==> src/rtl/vga_pkg.sv <==
// Shared VGA timing constants (640x480@60 defaults), segment encoding and
// helpers that derive the total line/frame lengths from the four segments.
package vga_pkg;

  localparam int unsigned H_ACTIVE_DEF = 640;
  localparam int unsigned H_FP_DEF     = 16;
  localparam int unsigned H_SYNC_DEF   = 96;
  localparam int unsigned H_BP_DEF     = 48;

  localparam int unsigned V_ACTIVE_DEF = 480;
  localparam int unsigned V_FP_DEF     = 10;
  localparam int unsigned V_SYNC_DEF   = 2;
  localparam int unsigned V_BP_DEF     = 33;

  // Segment order along either axis: active, front porch, sync, back porch.
  typedef enum logic [1:0] {
    SegActive,
    SegFrontPorch,
    SegSync,
    SegBackPorch
  } vga_seg_e;

  function automatic int unsigned axis_total(input int unsigned active,
                                             input int unsigned fp,
                                             input int unsigned sync,
                                             input int unsigned bp);
    return active + fp + sync + bp;
  endfunction

  function automatic int unsigned h_total(input int unsigned active,
                                          input int unsigned fp,
                                          input int unsigned sync,
                                          input int unsigned bp);
    return axis_total(active, fp, sync, bp);
  endfunction

  function automatic int unsigned v_total(input int unsigned active,
                                          input int unsigned fp,
                                          input int unsigned sync,
                                          input int unsigned bp);
    return axis_total(active, fp, sync, bp);
  endfunction

  localparam int unsigned H_TOTAL_DEF = h_total(H_ACTIVE_DEF, H_FP_DEF, H_SYNC_DEF, H_BP_DEF);
  localparam int unsigned V_TOTAL_DEF = v_total(V_ACTIVE_DEF, V_FP_DEF, V_SYNC_DEF, V_BP_DEF);

endpackage

==> src/rtl/vga_axis_counter.sv <==
// One axis of the raster: a wrapping position counter that advances on
// en_i, flags its last position, and decodes active/sync segments.
module vga_axis_counter
  import vga_pkg::*;
#(
  parameter int unsigned ACTIVE = H_ACTIVE_DEF,
  parameter int unsigned FP     = H_FP_DEF,
  parameter int unsigned SYNC   = H_SYNC_DEF,
  parameter int unsigned BP     = H_BP_DEF,
  parameter int unsigned CNT_W  = 10
) (
  input  logic             clk_i,
  input  logic             rst_i,
  input  logic             en_i,
  output logic [CNT_W-1:0] cnt_o,
  output logic             wrap_o,
  output logic             active_o,
  output logic             sync_o
);

  localparam int unsigned Total = axis_total(ACTIVE, FP, SYNC, BP);

  localparam logic [CNT_W-1:0] LastCnt   = CNT_W'(Total - 1);
  localparam logic [CNT_W-1:0] FpStart   = CNT_W'(ACTIVE);
  localparam logic [CNT_W-1:0] SyncStart = CNT_W'(ACTIVE + FP);
  localparam logic [CNT_W-1:0] BpStart   = CNT_W'(ACTIVE + FP + SYNC);

  logic [CNT_W-1:0] cnt_q, cnt_d;
  vga_seg_e         seg;

  assign wrap_o = en_i & (cnt_q == LastCnt);

  // Next position: hold, step, or wrap to zero after the last position.
  always_comb begin
    cnt_d = cnt_q;
    if (en_i) begin
      cnt_d = wrap_o ? '0 : cnt_q + CNT_W'(1);
    end
  end

  // Position register, cleared by the synchronous reset.
  always_ff @(posedge clk_i) begin
    if (rst_i) begin
      cnt_q <= '0;
    end else begin
      cnt_q <= cnt_d;
    end
  end

  // Segment decode; later segments win so zero-length segments collapse.
  always_comb begin
    seg = SegActive;
    if (cnt_q >= BpStart) begin
      seg = SegBackPorch;
    end else if (cnt_q >= SyncStart) begin
      seg = SegSync;
    end else if (cnt_q >= FpStart) begin
      seg = SegFrontPorch;
    end
  end

  assign cnt_o    = cnt_q;
  assign active_o = (seg == SegActive);
  assign sync_o   = (seg == SegSync);

endmodule

==> src/rtl/vga_timing_gen.sv <==
// VGA raster timing generator: pixel-tick divider, h/v counters, pixel
// requests to an external source, and a two-stage pipeline that keeps the
// returned colour aligned with the sync outputs.
module vga_timing_gen
  import vga_pkg::*;
#(
  parameter int unsigned CLK_DIV  = 2,
  parameter int unsigned H_ACTIVE = H_ACTIVE_DEF,
  parameter int unsigned H_FP     = H_FP_DEF,
  parameter int unsigned H_SYNC   = H_SYNC_DEF,
  parameter int unsigned H_BP     = H_BP_DEF,
  parameter int unsigned V_ACTIVE = V_ACTIVE_DEF,
  parameter int unsigned V_FP     = V_FP_DEF,
  parameter int unsigned V_SYNC   = V_SYNC_DEF,
  parameter int unsigned V_BP     = V_BP_DEF,
  parameter bit          HS_POL   = 1'b0,
  parameter bit          VS_POL   = 1'b0,
  parameter int unsigned COLOR_W  = 4,
  parameter int unsigned CNT_W    = 10
) (
  input  logic               CLK,
  input  logic               RST,
  input  logic [COLOR_W-1:0] PIX_R,
  input  logic [COLOR_W-1:0] PIX_G,
  input  logic [COLOR_W-1:0] PIX_B,
  output logic               PIX_REQ,
  output logic [CNT_W-1:0]   PIX_X,
  output logic [CNT_W-1:0]   PIX_Y,
  output logic               LINE_START,
  output logic               FRAME_START,
  output logic [COLOR_W-1:0] VGA_R,
  output logic [COLOR_W-1:0] VGA_G,
  output logic [COLOR_W-1:0] VGA_B,
  output logic               VGA_HS,
  output logic               VGA_VS
);

  localparam int unsigned    DivW    = (CLK_DIV > 1) ? $clog2(CLK_DIV) : 1;
  localparam logic [DivW-1:0] DivLast = DivW'(CLK_DIV - 1);

  logic [DivW-1:0]  div_q, div_d;
  logic             tick;
  logic [CNT_W-1:0] h_cnt, v_cnt;
  logic             h_wrap, v_wrap, h_active, v_active, h_sync, v_sync;
  logic             frame_top_q, frame_top_d;

  // Stage 1: counter-derived state captured on the tick.
  logic s1_valid_q, s1_active_q, s1_hs_q, s1_vs_q;

  // Tick on divider phase zero, so the first cycle after reset is a tick.
  assign tick = (div_q == '0) & ~RST;

  // Divider next state: count 0..CLK_DIV-1 and wrap.
  always_comb begin
    div_d = div_q + DivW'(1);
    if (RST || div_q == DivLast) begin
      div_d = '0;
    end
  end

  // Divider register.
  always_ff @(posedge CLK) begin
    div_q <= div_d;
  end

  vga_axis_counter #(
    .ACTIVE (H_ACTIVE),
    .FP     (H_FP),
    .SYNC   (H_SYNC),
    .BP     (H_BP),
    .CNT_W  (CNT_W)
  ) u_h_cnt (
    .clk_i    (CLK),
    .rst_i    (RST),
    .en_i     (tick),
    .cnt_o    (h_cnt),
    .wrap_o   (h_wrap),
    .active_o (h_active),
    .sync_o   (h_sync)
  );

  // Vertical axis steps only on the horizontal wrap, so sync covers whole lines.
  vga_axis_counter #(
    .ACTIVE (V_ACTIVE),
    .FP     (V_FP),
    .SYNC   (V_SYNC),
    .BP     (V_BP),
    .CNT_W  (CNT_W)
  ) u_v_cnt (
    .clk_i    (CLK),
    .rst_i    (RST),
    .en_i     (h_wrap),
    .cnt_o    (v_cnt),
    .wrap_o   (v_wrap),
    .active_o (v_active),
    .sync_o   (v_sync)
  );

  // Tracks "on line 0" so FRAME_START needs no wide compare on v_cnt.
  always_comb begin
    frame_top_d = frame_top_q;
    if (v_wrap) begin
      frame_top_d = 1'b1;
    end else if (h_wrap) begin
      frame_top_d = 1'b0;
    end
  end

  // First-line flag register; reset lands on line 0.
  always_ff @(posedge CLK) begin
    if (RST) begin
      frame_top_q <= 1'b1;
    end else begin
      frame_top_q <= frame_top_d;
    end
  end

  assign PIX_REQ     = tick & h_active & v_active;
  assign PIX_X       = h_cnt;
  assign PIX_Y       = v_cnt;
  assign LINE_START  = tick & (h_cnt == '0);
  assign FRAME_START = tick & (h_cnt == '0) & frame_top_q;

  // Stage 1: capture blanking and sync levels for the tick being requested.
  always_ff @(posedge CLK) begin
    if (RST) begin
      s1_valid_q  <= 1'b0;
      s1_active_q <= 1'b0;
      s1_hs_q     <= ~HS_POL;
      s1_vs_q     <= ~VS_POL;
    end else begin
      s1_valid_q <= tick;
      if (tick) begin
        s1_active_q <= h_active & v_active;
        s1_hs_q     <= h_sync ? HS_POL : ~HS_POL;
        s1_vs_q     <= v_sync ? VS_POL : ~VS_POL;
      end
    end
  end

  // Stage 2: register returned colour together with sync; hold otherwise.
  always_ff @(posedge CLK) begin
    if (RST) begin
      VGA_R  <= '0;
      VGA_G  <= '0;
      VGA_B  <= '0;
      VGA_HS <= ~HS_POL;
      VGA_VS <= ~VS_POL;
    end else if (s1_valid_q) begin
      VGA_R  <= s1_active_q ? PIX_R : '0;
      VGA_G  <= s1_active_q ? PIX_G : '0;
      VGA_B  <= s1_active_q ? PIX_B : '0;
      VGA_HS <= s1_hs_q;
      VGA_VS <= s1_vs_q;
    end
  end

endmodule

==> config.mk <==
export PLATFORM = asap7
export DESIGN_NAME = vga_timing_gen
export DESIGN_NICKNAME = d
export VERILOG_FILES = /design/src/rtl/vga_pkg.sv /design/src/rtl/vga_axis_counter.sv /design/src/rtl/vga_timing_gen.sv
export SDC_FILE = /design/constraint.sdc
export NUM_CORES = 1
export LEC_CHECK = 0
export BUFFER_PORTS_ARGS = -buffer_cell BUFx2_ASAP7_75t_R
export CAP_MARGIN = 10
export CORE_MARGIN = 1.2
export CORE_UTILIZATION = 50
export CORNER = BC
export DETAILED_ROUTE_END_ITERATION = 10
export PLACE_DENSITY = 0.83
export SLEW_MARGIN = 15
export SYNTH_ARGS = -nofsm -noshare
export SYNTH_HDL_FRONTEND = slang
export SYNTH_SLANG_ARGS = --single-unit
==> constraint.sdc <==
# times in ps, capacitances in fF
create_clock -name CLK -period 446 [get_ports CLK]
set_input_delay 22.3 -clock CLK [delete_from_list [all_inputs] [get_ports CLK]]
set_output_delay 22.3 -clock CLK [all_outputs]
set_load 3 [all_outputs]
==> results of run 1 <==
-- stage by stage --
stage / std cells / power, mW / cell area, sq um / hold slack, ps / util, %
CTS: 309 / 0.241 / 31.9 / 5.08 / 62.9
global placement: 300 / 0.167 / 31.1 / 35.3 / 61.3
floorplan: 207 / 0.160 / 26.7 / 24.3 / -
global route: 309 / 0.248 / 31.9 / 2.65 / 62.9
finish: 309 / 0.241 / 31.9 / 5.51 / 62.9
detailed placement: 300 / 0.167 / 31.1 / 36.1 / 61.3
-- power by group --
| part | total, mW | switching [mW] | leakage (nW) | internal (mW) |
|---|---|---|---|---|
| Combinational | 0.0209 | 0.0102 | 12.9 | 0.0107 |
| Sequential | 0.140 | 0.00300 | 6.36 | 0.137 |
| Clock | 0.0795 | 0.0450 | 0.538 | 0.0344 |
| Total | 0.241 | 0.0582 | 19.8 | 0.183 |
-- registers in the layout (all words and copies together) (netlist names), 4 cells and up --
name / count
VGA_G: 4
VGA_B: 4
VGA_R: 4
u_h_cnt.cnt_o: 10
u_v_cnt.cnt_o: 10
-- synth_stat cells, types with 5 or more instances --
master / number / area [sq um]
AO22x1: 12 / 1.57
NOR2x1: 7 / 0.612
AND2x2: 26 / 2.27
NAND2x1: 5 / 0.437
BUFx2: 7 / 0.510
AO21x1: 6 / 0.525
DFFHQNx1: 40 / 11.7
OR4x1: 6 / 0.612
INVx1: 40 / 1.75
XNOR2x1: 6 / 1.05
OR3x1: 8 / 0.700
AND3x1: 9 / 0.787
OR5x1: 5 / 0.583
-- critical path: stages --
cell and delay (ps):
BUFx2 11, BUFx2 19, INVx1 68, AND2x2 33, AND5x1 31, AND5x1 32, AND2x2 17, BUFx2 16
-- how the worst min path moves through the flow --
| stage | to | depth (start not counted) |
|---|---|---|
| final | VGA_B[0] | 3 |
| after global routing | VGA_G[2] | 3 |
| after CTS | VGA_B[1] | 3 |
| after detailed placement | frame_top_q | 1 |
| after global placement | frame_top_q | 1 |
| after floorplan | s1_hs_q | 1 |
-- layer usage --
metal | global-route usage (%) | share of wire, %
M7 | 0 | 0
M6 | 0 | 0
M5 | 2.17 | 3.3
M4 | 3.14 | 9.1
M3 | 12.7 | 48
M2 | 13.9 | 39
-- repair_timing --
action	4_1_cts	5_1_grt
resized for setup	0	0
hold buffers	1	0
endpoints found under the hold margin	1	0
-- final cells by class --
| type | instances | area share (%) |
|---|---|---|
| repair buffers | 51 | 11.6 |
| flip-flops and latches | 40 | 36.5 |
| clock buffers | 7 | 2.10 |
| multi-input cells | 118 | 39.3 |
| clock inverters | 1 | 0.228 |
| inverters | 40 | 5.48 |
| well taps | 52 | 4.75 |
-- kinds of logic (layout without fill, tap and decap cells) --
family	Yosys count	after routing
DFF	40	40
buffers and inverters	49	99
AOI/OAI and AO/OA	30	30
xor gates and xnor gates	10	10
and+or+nand+nor	78	78
==> results.yml, run 1 <==
yosys:
  synth_ff_type: "DFFHQNx1"
  synth_cells: 207
  postSynth.asyncResetShare_pct: 0
  synth_comb_area_leader: "simple AND/OR/NAND/NOR gates"
  synthAdderAreaFrac_pct: 0
  ys_warn_count: 1
  synth_compound_area_share_pct: 13.1
  synth_xor_xnor_area_share_pct: 6.33
  synth_cell_type_count: 27
  synth-simple-area-share_pct: 27.6
  syn_area_per_cell_sq_um: 0.129
  synth_area_sq_um: 26.7
  syn_nets: 221
  yosysSeqAreaShare_pct: 43.7
  yosys_register_bits: 40
pwr:
  vdd_ir_drop_max_mv: 1.50
  p_per_area_mw_per_mm2: 7540
  p_leak_nw: 19.8
placed_design:
  portBuffers: 50
  place_ws_ps: 183
  gp_congestion: 0.524
  dp_hpwl_microns: 376
clock_tree:
  clock_sinks: 40
  clockBufferDepth: 2
  numCtsBuffers: 5
  cts_tree: "done"
  clk_pin_slew_ps: 28
  htreeDepth: 2
  root_buffer: "BUFx2"
  clk_latency_ps: 39
  post-cts-setup-buffers: 0
timing:
  skew_ps: 3.34
  finalCriticalPeriod_ps: 273
  finalHoldViolations: 0
  setup_ws_ps: 173
  max_slew.worst_pin.slew_ps: 154
  timing.setup.tns_ps: 0
  fmaxAchievable_mhz: 3670
  setup_viol: 0
  period_share_pct: 61.1
  relSlewSlack_pct: 51.9
  rsz0062_at_grt: "no"
  slew_violations: 0
layout:
  drive_gt1_share_pct: 38.5
  final_cell_mix: "BUFx2, DFFHQNx1, INVx1, AND2x2, AO22x1"
  fillers: 279
  synthToLayoutAreaGrowth_pct: 19.6
  final_net_count: 270
  regArea_sq_um: 11.7
  final_common_cell: "BUFx2"
  multi_input_comb_area_sq_um: 12.6
  insertedDiodeCount: 0
grt:
  grt_pass1_wl_microns: 815
  grt_overflow_total: 0
  grt_max_degree: 33
  grtUsageTotal_pct: 6.54
  grt_pass1_vias: 1772
drt:
  wl_m2_microns: 193
  dr_wl_m3_microns: 236
  postRouteAntennaNets: 0
  drt_iter0_markers: 39
  drc_errors: 0
  wl_per_cell_microns: 1.59
  vias: 1842
  viasPerCell: 5.96
  routed_wl_microns: 492
  drtPass1Iterations: 4
  wl_m4_microns: 45
worst_setup_path:
  path_class: "input port to primary output"
  crit_arrival_ps: 250
  crit_start: "RST"
  required_ps: 424
  r2r_end: "u_v_cnt.cnt_o[4]"
  cp-end-kind: "primary output"
  rrSetupSlack_ps: 220
  reg2reg_depth: 5
  start_kind: "input port"
  r2r-start: "div_q"
  worstSetupEndpoint: "FRAME_START"
  crit_fanout: 32
run_status:
  status: "complete, no violations"
die:
  die_width_microns: 9.71
  start_util_pct: 52.6
  io_pins: 51
  placementRows: 26
  coreArea_sq_um: 50.8
  die_area_sq_um: 94.2
  die_h_microns: 9.71
flow_run:
  maxCapViolCount: 0
min_path:
  hold_class: "input port to flop"
  hold_start: "PIX_B[0]"
Note: power is estimated with default switching activity, not from simulation.
==> run 2: changes to the inputs <==
--- a/config.mk
+++ b/config.mk
@@ -8,7 +8,7 @@
 export BUFFER_PORTS_ARGS = -buffer_cell BUFx2_ASAP7_75t_R
 export CAP_MARGIN = 10
 export CORE_MARGIN = 1.2
-export CORE_UTILIZATION = 50
+export CORE_UTILIZATION = 48
 export CORNER = BC
 export DETAILED_ROUTE_END_ITERATION = 10
 export PLACE_DENSITY = 0.83
==> constraint.sdc (replaced) <==
# times in ps, capacitances in fF
create_clock -name CLK -period 230 [get_ports CLK]
set_input_delay 11.5 -clock CLK [delete_from_list [all_inputs] [get_ports CLK]]
set_output_delay 11.5 -clock CLK [all_outputs]
set_load 3 [all_outputs]
==> results.yml, run 2 (same netlist as run 1, synthesis figures left out) <==
flow_run:
  maxCapViolCount: 0
timing:
  skew_ps: 3.46
  period_share_pct: 96.7
  relSlewSlack_pct: 77.1
  finalCriticalPeriod_ps: 223
  setup_viol: 0
  slew_violations: 0
  setup_ws_ps: 7.49
  fmaxAchievable_mhz: 4490
  finalHoldViolations: 0
  max_slew.worst_pin.slew_ps: 73.3
  rsz0062_at_grt: "no"
  timing.setup.tns_ps: 0
worst_setup_path:
  crit_fanout: 3
  reg2reg_depth: 5
  crit_cells: 6
  required_ps: 219
  cp-end-kind: "primary output"
  crit_arrival_ps: 211
  path_class: "flop to primary output"
  path_cells: "BUFx3 > AND2x2 > AND5x1 > AND5x1 > AND2x2 > BUFx2"
  cp_slowest_cell: "DFFHQNx1"
  crit_family: "simple AND/OR/NAND/NOR gates"
  cpPeakStageDelay_ps: 43
  start_kind: "flop"
  critPathBufInv: 2
placed_design:
  place_ws_ps: 16.6
  dp_hpwl_microns: 380
  portBuffers: 50
  gp_congestion: 0.509
drt:
  vias: 1923
  drc_errors: 0
  postRouteAntennaNets: 0
  dr_wl_m3_microns: 250
  wl_m2_microns: 199
  wl_per_cell_microns: 1.56
  drt_iter0_markers: 21
  routed_wl_microns: 514
  viasPerCell: 5.83
  wl_m4_microns: 50
  drtPass1Iterations: 4
grt:
  m3_usage_pct: 13.8
  m4_usage_pct: 3.10
  grtUsageTotal_pct: 6.71
  grt_pass1_vias: 1928
  grt_overflow_total: 0
  grt_pass1_wl_microns: 852
  busiest_layer: "M2"
  grt_use_m2_pct: 13.9
  grt_max_degree: 32
layout:
  drive_gt1_share_pct: 42.8
  final_cell_mix: "BUFx2, DFFHQNx1, INVx1, AND2x2, AO22x1"
  synthToLayoutAreaGrowth_pct: 26.7
  final_util_pct: 62.7
  insertedDiodeCount: 0
  final_common_cell: "BUFx2"
  final_net_count: 289
clock_tree:
  root_buffer: "BUFx2"
  numCtsBuffers: 5
  cts_tree: "done"
  clk_pin_slew_ps: 28
  clock_sinks: 40
  clockBufferDepth: 2
  htreeDepth: 2
  clk_latency_ps: 40
die:
  placementRows: 27
  coreArea_sq_um: 53.9
  start_util_pct: 49.5
  die_h_microns: 9.86
  die_area_sq_um: 97.2
  io_pins: 51
  die_width_microns: 9.86
min_path:
  hold_depth: 4
  hold_class: "input port to flop"
pwr:
  vdd_ir_drop_max_mv: 3.13
  p_leak_nw: 21.3
  p_per_area_mw_per_mm2: 15800
run_status:
  status: "complete, no violations"
-- run 2: cell types whose count changed in the layout (fill, tap and decap cells not counted) --
cell,delta
BUFx2,+12
BUFx3,+6
BUFx24,+1
-- run 2: path summary, 6_finish.rpt --
kind                          from                to  slack, ps
setup / recovery             div_q       FRAME_START          7
hold / removal            PIX_R[1]          VGA_R[1]          6
setup reg to reg  u_h_cnt.cnt_o[2]  u_v_cnt.cnt_o[3]         16
hold reg to reg        frame_top_q       frame_top_q         37
-- run 2: stage by stage --
step / cells / total power, mW / hold slack, ps / cell area [sq um]
after global placement: 304 / 0.324 / 34.6 / 31.4
after global routing: 330 / 0.548 / 2.71 / 33.8
after detailed placement: 304 / 0.325 / 34.6 / 31.4
final: 330 / 0.534 / 5.94 / 33.8
after CTS: 325 / 0.532 / 0.811 / 33.4
after floorplan: 207 / 0.311 / 13.5 / 26.7
-- run 2: timing repair --
item | CTS | global route
gates resized for setup | 0 | 0
endpoints found under the setup margin | 0 | 1
setup buffers | 0 | 4
hold buffers | 13 | 1
endpoints found under the hold margin | 16 | 1
-- run 2: power by group --
group          switching (mW)  total, mW  internal, mW
clock                  0.0925      0.212         0.119
sequential            0.00504      0.272         0.267
combinational          0.0227     0.0505        0.0278
total                   0.120      0.534         0.414
-- run 2: cell type report --
| type | count | area, sq um |
|---|---|---|
| fillers | 275 | 20.1 |
| multi-input cells | 118 | 12.6 |
| flip-flops and latches | 40 | 11.7 |
| repair buffers | 70 | 5.19 |
| inverters | 40 | 1.75 |
| well taps | 54 | 1.57 |
| clock buffers | 7 | 1.04 |
| clock inverters | 1 | 0.0729 |
-- run 2: routing by layer --
layer	part of all wire, %	vias to the layer above
M1	-	809
M2	39	989
M3	49	103
M4	9.7	22
M5	2.5	0
M6	0	0
M7	0	-
-- run 2: worst register-to-register path: cells and delay by family (launching register included) --
kind | cells | stage delay, ps
flip-flops | 1 | 48
XOR/XNOR | 1 | 12
AND/OR/NAND/NOR | 4 | 146
==> run 3: changes to the inputs <==
--- a/config.mk
+++ b/config.mk
@@ -8,8 +8,9 @@
 export BUFFER_PORTS_ARGS = -buffer_cell BUFx2_ASAP7_75t_R
 export CAP_MARGIN = 10
 export CORE_MARGIN = 1.2
-export CORE_UTILIZATION = 48
+export CORE_UTILIZATION = 50
 export CORNER = BC
+export CTS_BUF_LIST = BUFx16f_ASAP7_75t_R
 export DETAILED_ROUTE_END_ITERATION = 10
 export PLACE_DENSITY = 0.83
 export SLEW_MARGIN = 15
==> constraint.sdc (replaced) <==
# times in ps, capacitances in fF
create_clock -name CLK -period 270 [get_ports CLK]
set_input_delay 13.5 -clock CLK [delete_from_list [all_inputs] [get_ports CLK]]
set_output_delay 13.5 -clock CLK [all_outputs]
set_load 3 [all_outputs]
==> results.yml, run 3 (same netlist as run 1, synthesis figures left out) <==
timing:
  setup_ws_ps: 43.8
  fmaxAchievable_mhz: 4420
  timing.setup.tns_ps: 0
  skew_ps: 2.48
  rsz0062_at_grt: "no"
  fin_hold_ws_ps: 3.58
  max_slew.worst_pin.slew_ps: 75.8
  finalHoldViolations: 0
  period_share_pct: 83.8
  finalCriticalPeriod_ps: 226
  relSlewSlack_pct: 76.3
  slew_violations: 0
  setup_viol: 0
placed_design:
  place_area_sq_um: 31.2
  dp_hpwl_microns: 368
  portBuffers: 50
  gp_congestion: 0.519
  place_ws_ps: 47.2
  placed_cells: 301
grt:
  grt_overflow_total: 0
  grt_max_degree: 32
  grt_pass1_vias: 1786
  grt_pass1_wl_microns: 832
  grtUsageTotal_pct: 6.69
drt:
  viasPerCell: 6.17
  vias: 1906
  wl_per_cell_microns: 1.63
  drt_iter0_markers: 46
  routed_wl_microns: 503
  drtPass1Iterations: 2
  drc_errors: 0
  postRouteAntennaNets: 0
clock_tree:
  htreeDepth: 2
  clk_latency_ps: 32
  root_buffer: "BUFx16f"
  cts_hold_buf: 0
  clock_sinks: 40
  post-cts-setup-buffers: 0
  clockBufferDepth: 2
  cts_resized: 0
  numCtsBuffers: 5
  cts_tree: "done"
  clk_pin_slew_ps: 9
layout:
  final_common_cell: "BUFx2"
  drive_gt1_share_pct: 38.1
  final_net_count: 270
  multi_input_comb_area_sq_um: 12.6
  insertedDiodeCount: 0
  instances_no_fill: 309
  final_cell_mix: "BUFx2, INVx1, DFFHQNx1, AND2x2, AO22x1"
  final_cell_area_sq_um: 33.0
  regArea_sq_um: 11.7
  synthToLayoutAreaGrowth_pct: 23.5
  fillers: 277
run_status:
  status: "complete, no violations"
die:
  coreArea_sq_um: 50.8
  io_pins: 51
  die_h_microns: 9.71
  start_util_pct: 52.6
  die_width_microns: 9.71
  die_area_sq_um: 94.2
  placementRows: 26
worst_setup_path:
  path_class: "flop to flop"
  cp-end-kind: "flop"
  start_kind: "flop"
  required_ps: 296
  crit_start: "div_q"
  r2r-start: "div_q"
  crit_arrival_ps: 252
  crit_fanout: 12
flow_run:
  maxCapViolCount: 0
pwr:
  vdd_ir_drop_max_mv: 4.96
  p_per_area_mw_per_mm2: 16200
  p_leak_nw: 21.0
min_path:
  hold_start: "RST"
  hold_class: "input port to flop"
## run 3: cell types whose count changed in the layout (fill, tap and decap cells not counted)
cell and delta:
INVx2 +1, BUFx24 -1, BUFx12 -1, BUFx3 -5
INVx1 +1, BUFx2 -19, BUFx16f +5
## run 3: layer usage
metal  wire [microns]  vias up  GRT usage, %
M7                  0        -             0
M6                  0        0             0
M4                 52       28          2.81
M2                199      975          15.1
M1                  -      772             -
M5                 20        0          2.96
M3                230      131          11.9
## run 3: worst paths after layout
path / end / slack, ps / depth (start not counted)
hold / removal: s1_hs_q / 4 / 2
setup reg to reg: u_v_cnt.cnt_o[9] / 44 / 5
setup / recovery: u_v_cnt.cnt_o[9] / 44 / 5
hold reg to reg: frame_top_q / 38 / 1
## run 3: final cells by class
type,instances,share of cell area (%)
sequential,40,35.4
clock inverter,3,0.530
multi-input combinational,118,38.0
inverter,40,5.30
timing repair buffer,51,11.3
clock buffer,5,4.86
tap,52,4.60
## run 3: stage by stage
| stage | util, % | total power [mW] |
|---|---|---|
| detailed placement | 61.5 | 0.276 |
| global placement | 61.5 | 0.276 |
| CTS | 65.0 | 0.537 |
| floorplan | - | 0.265 |
| finish | 65.0 | 0.534 |
| global route | 65.0 | 0.545 |
## run 3: worst max-delay path, stage by stage (launching register included)
cell	delay, ps
DFFHQNx1	53
INVx1	22
OR5x1	62
NOR3x1	31
AOI21x1	27
AND2x2	23
## run 3: power by group
group | internal (mW) | switching [mW]
Combinational | 0.0177 | 0.0168
Clock | 0.172 | 0.0922
Sequential | 0.231 | 0.00493
Total | 0.421 | 0.114
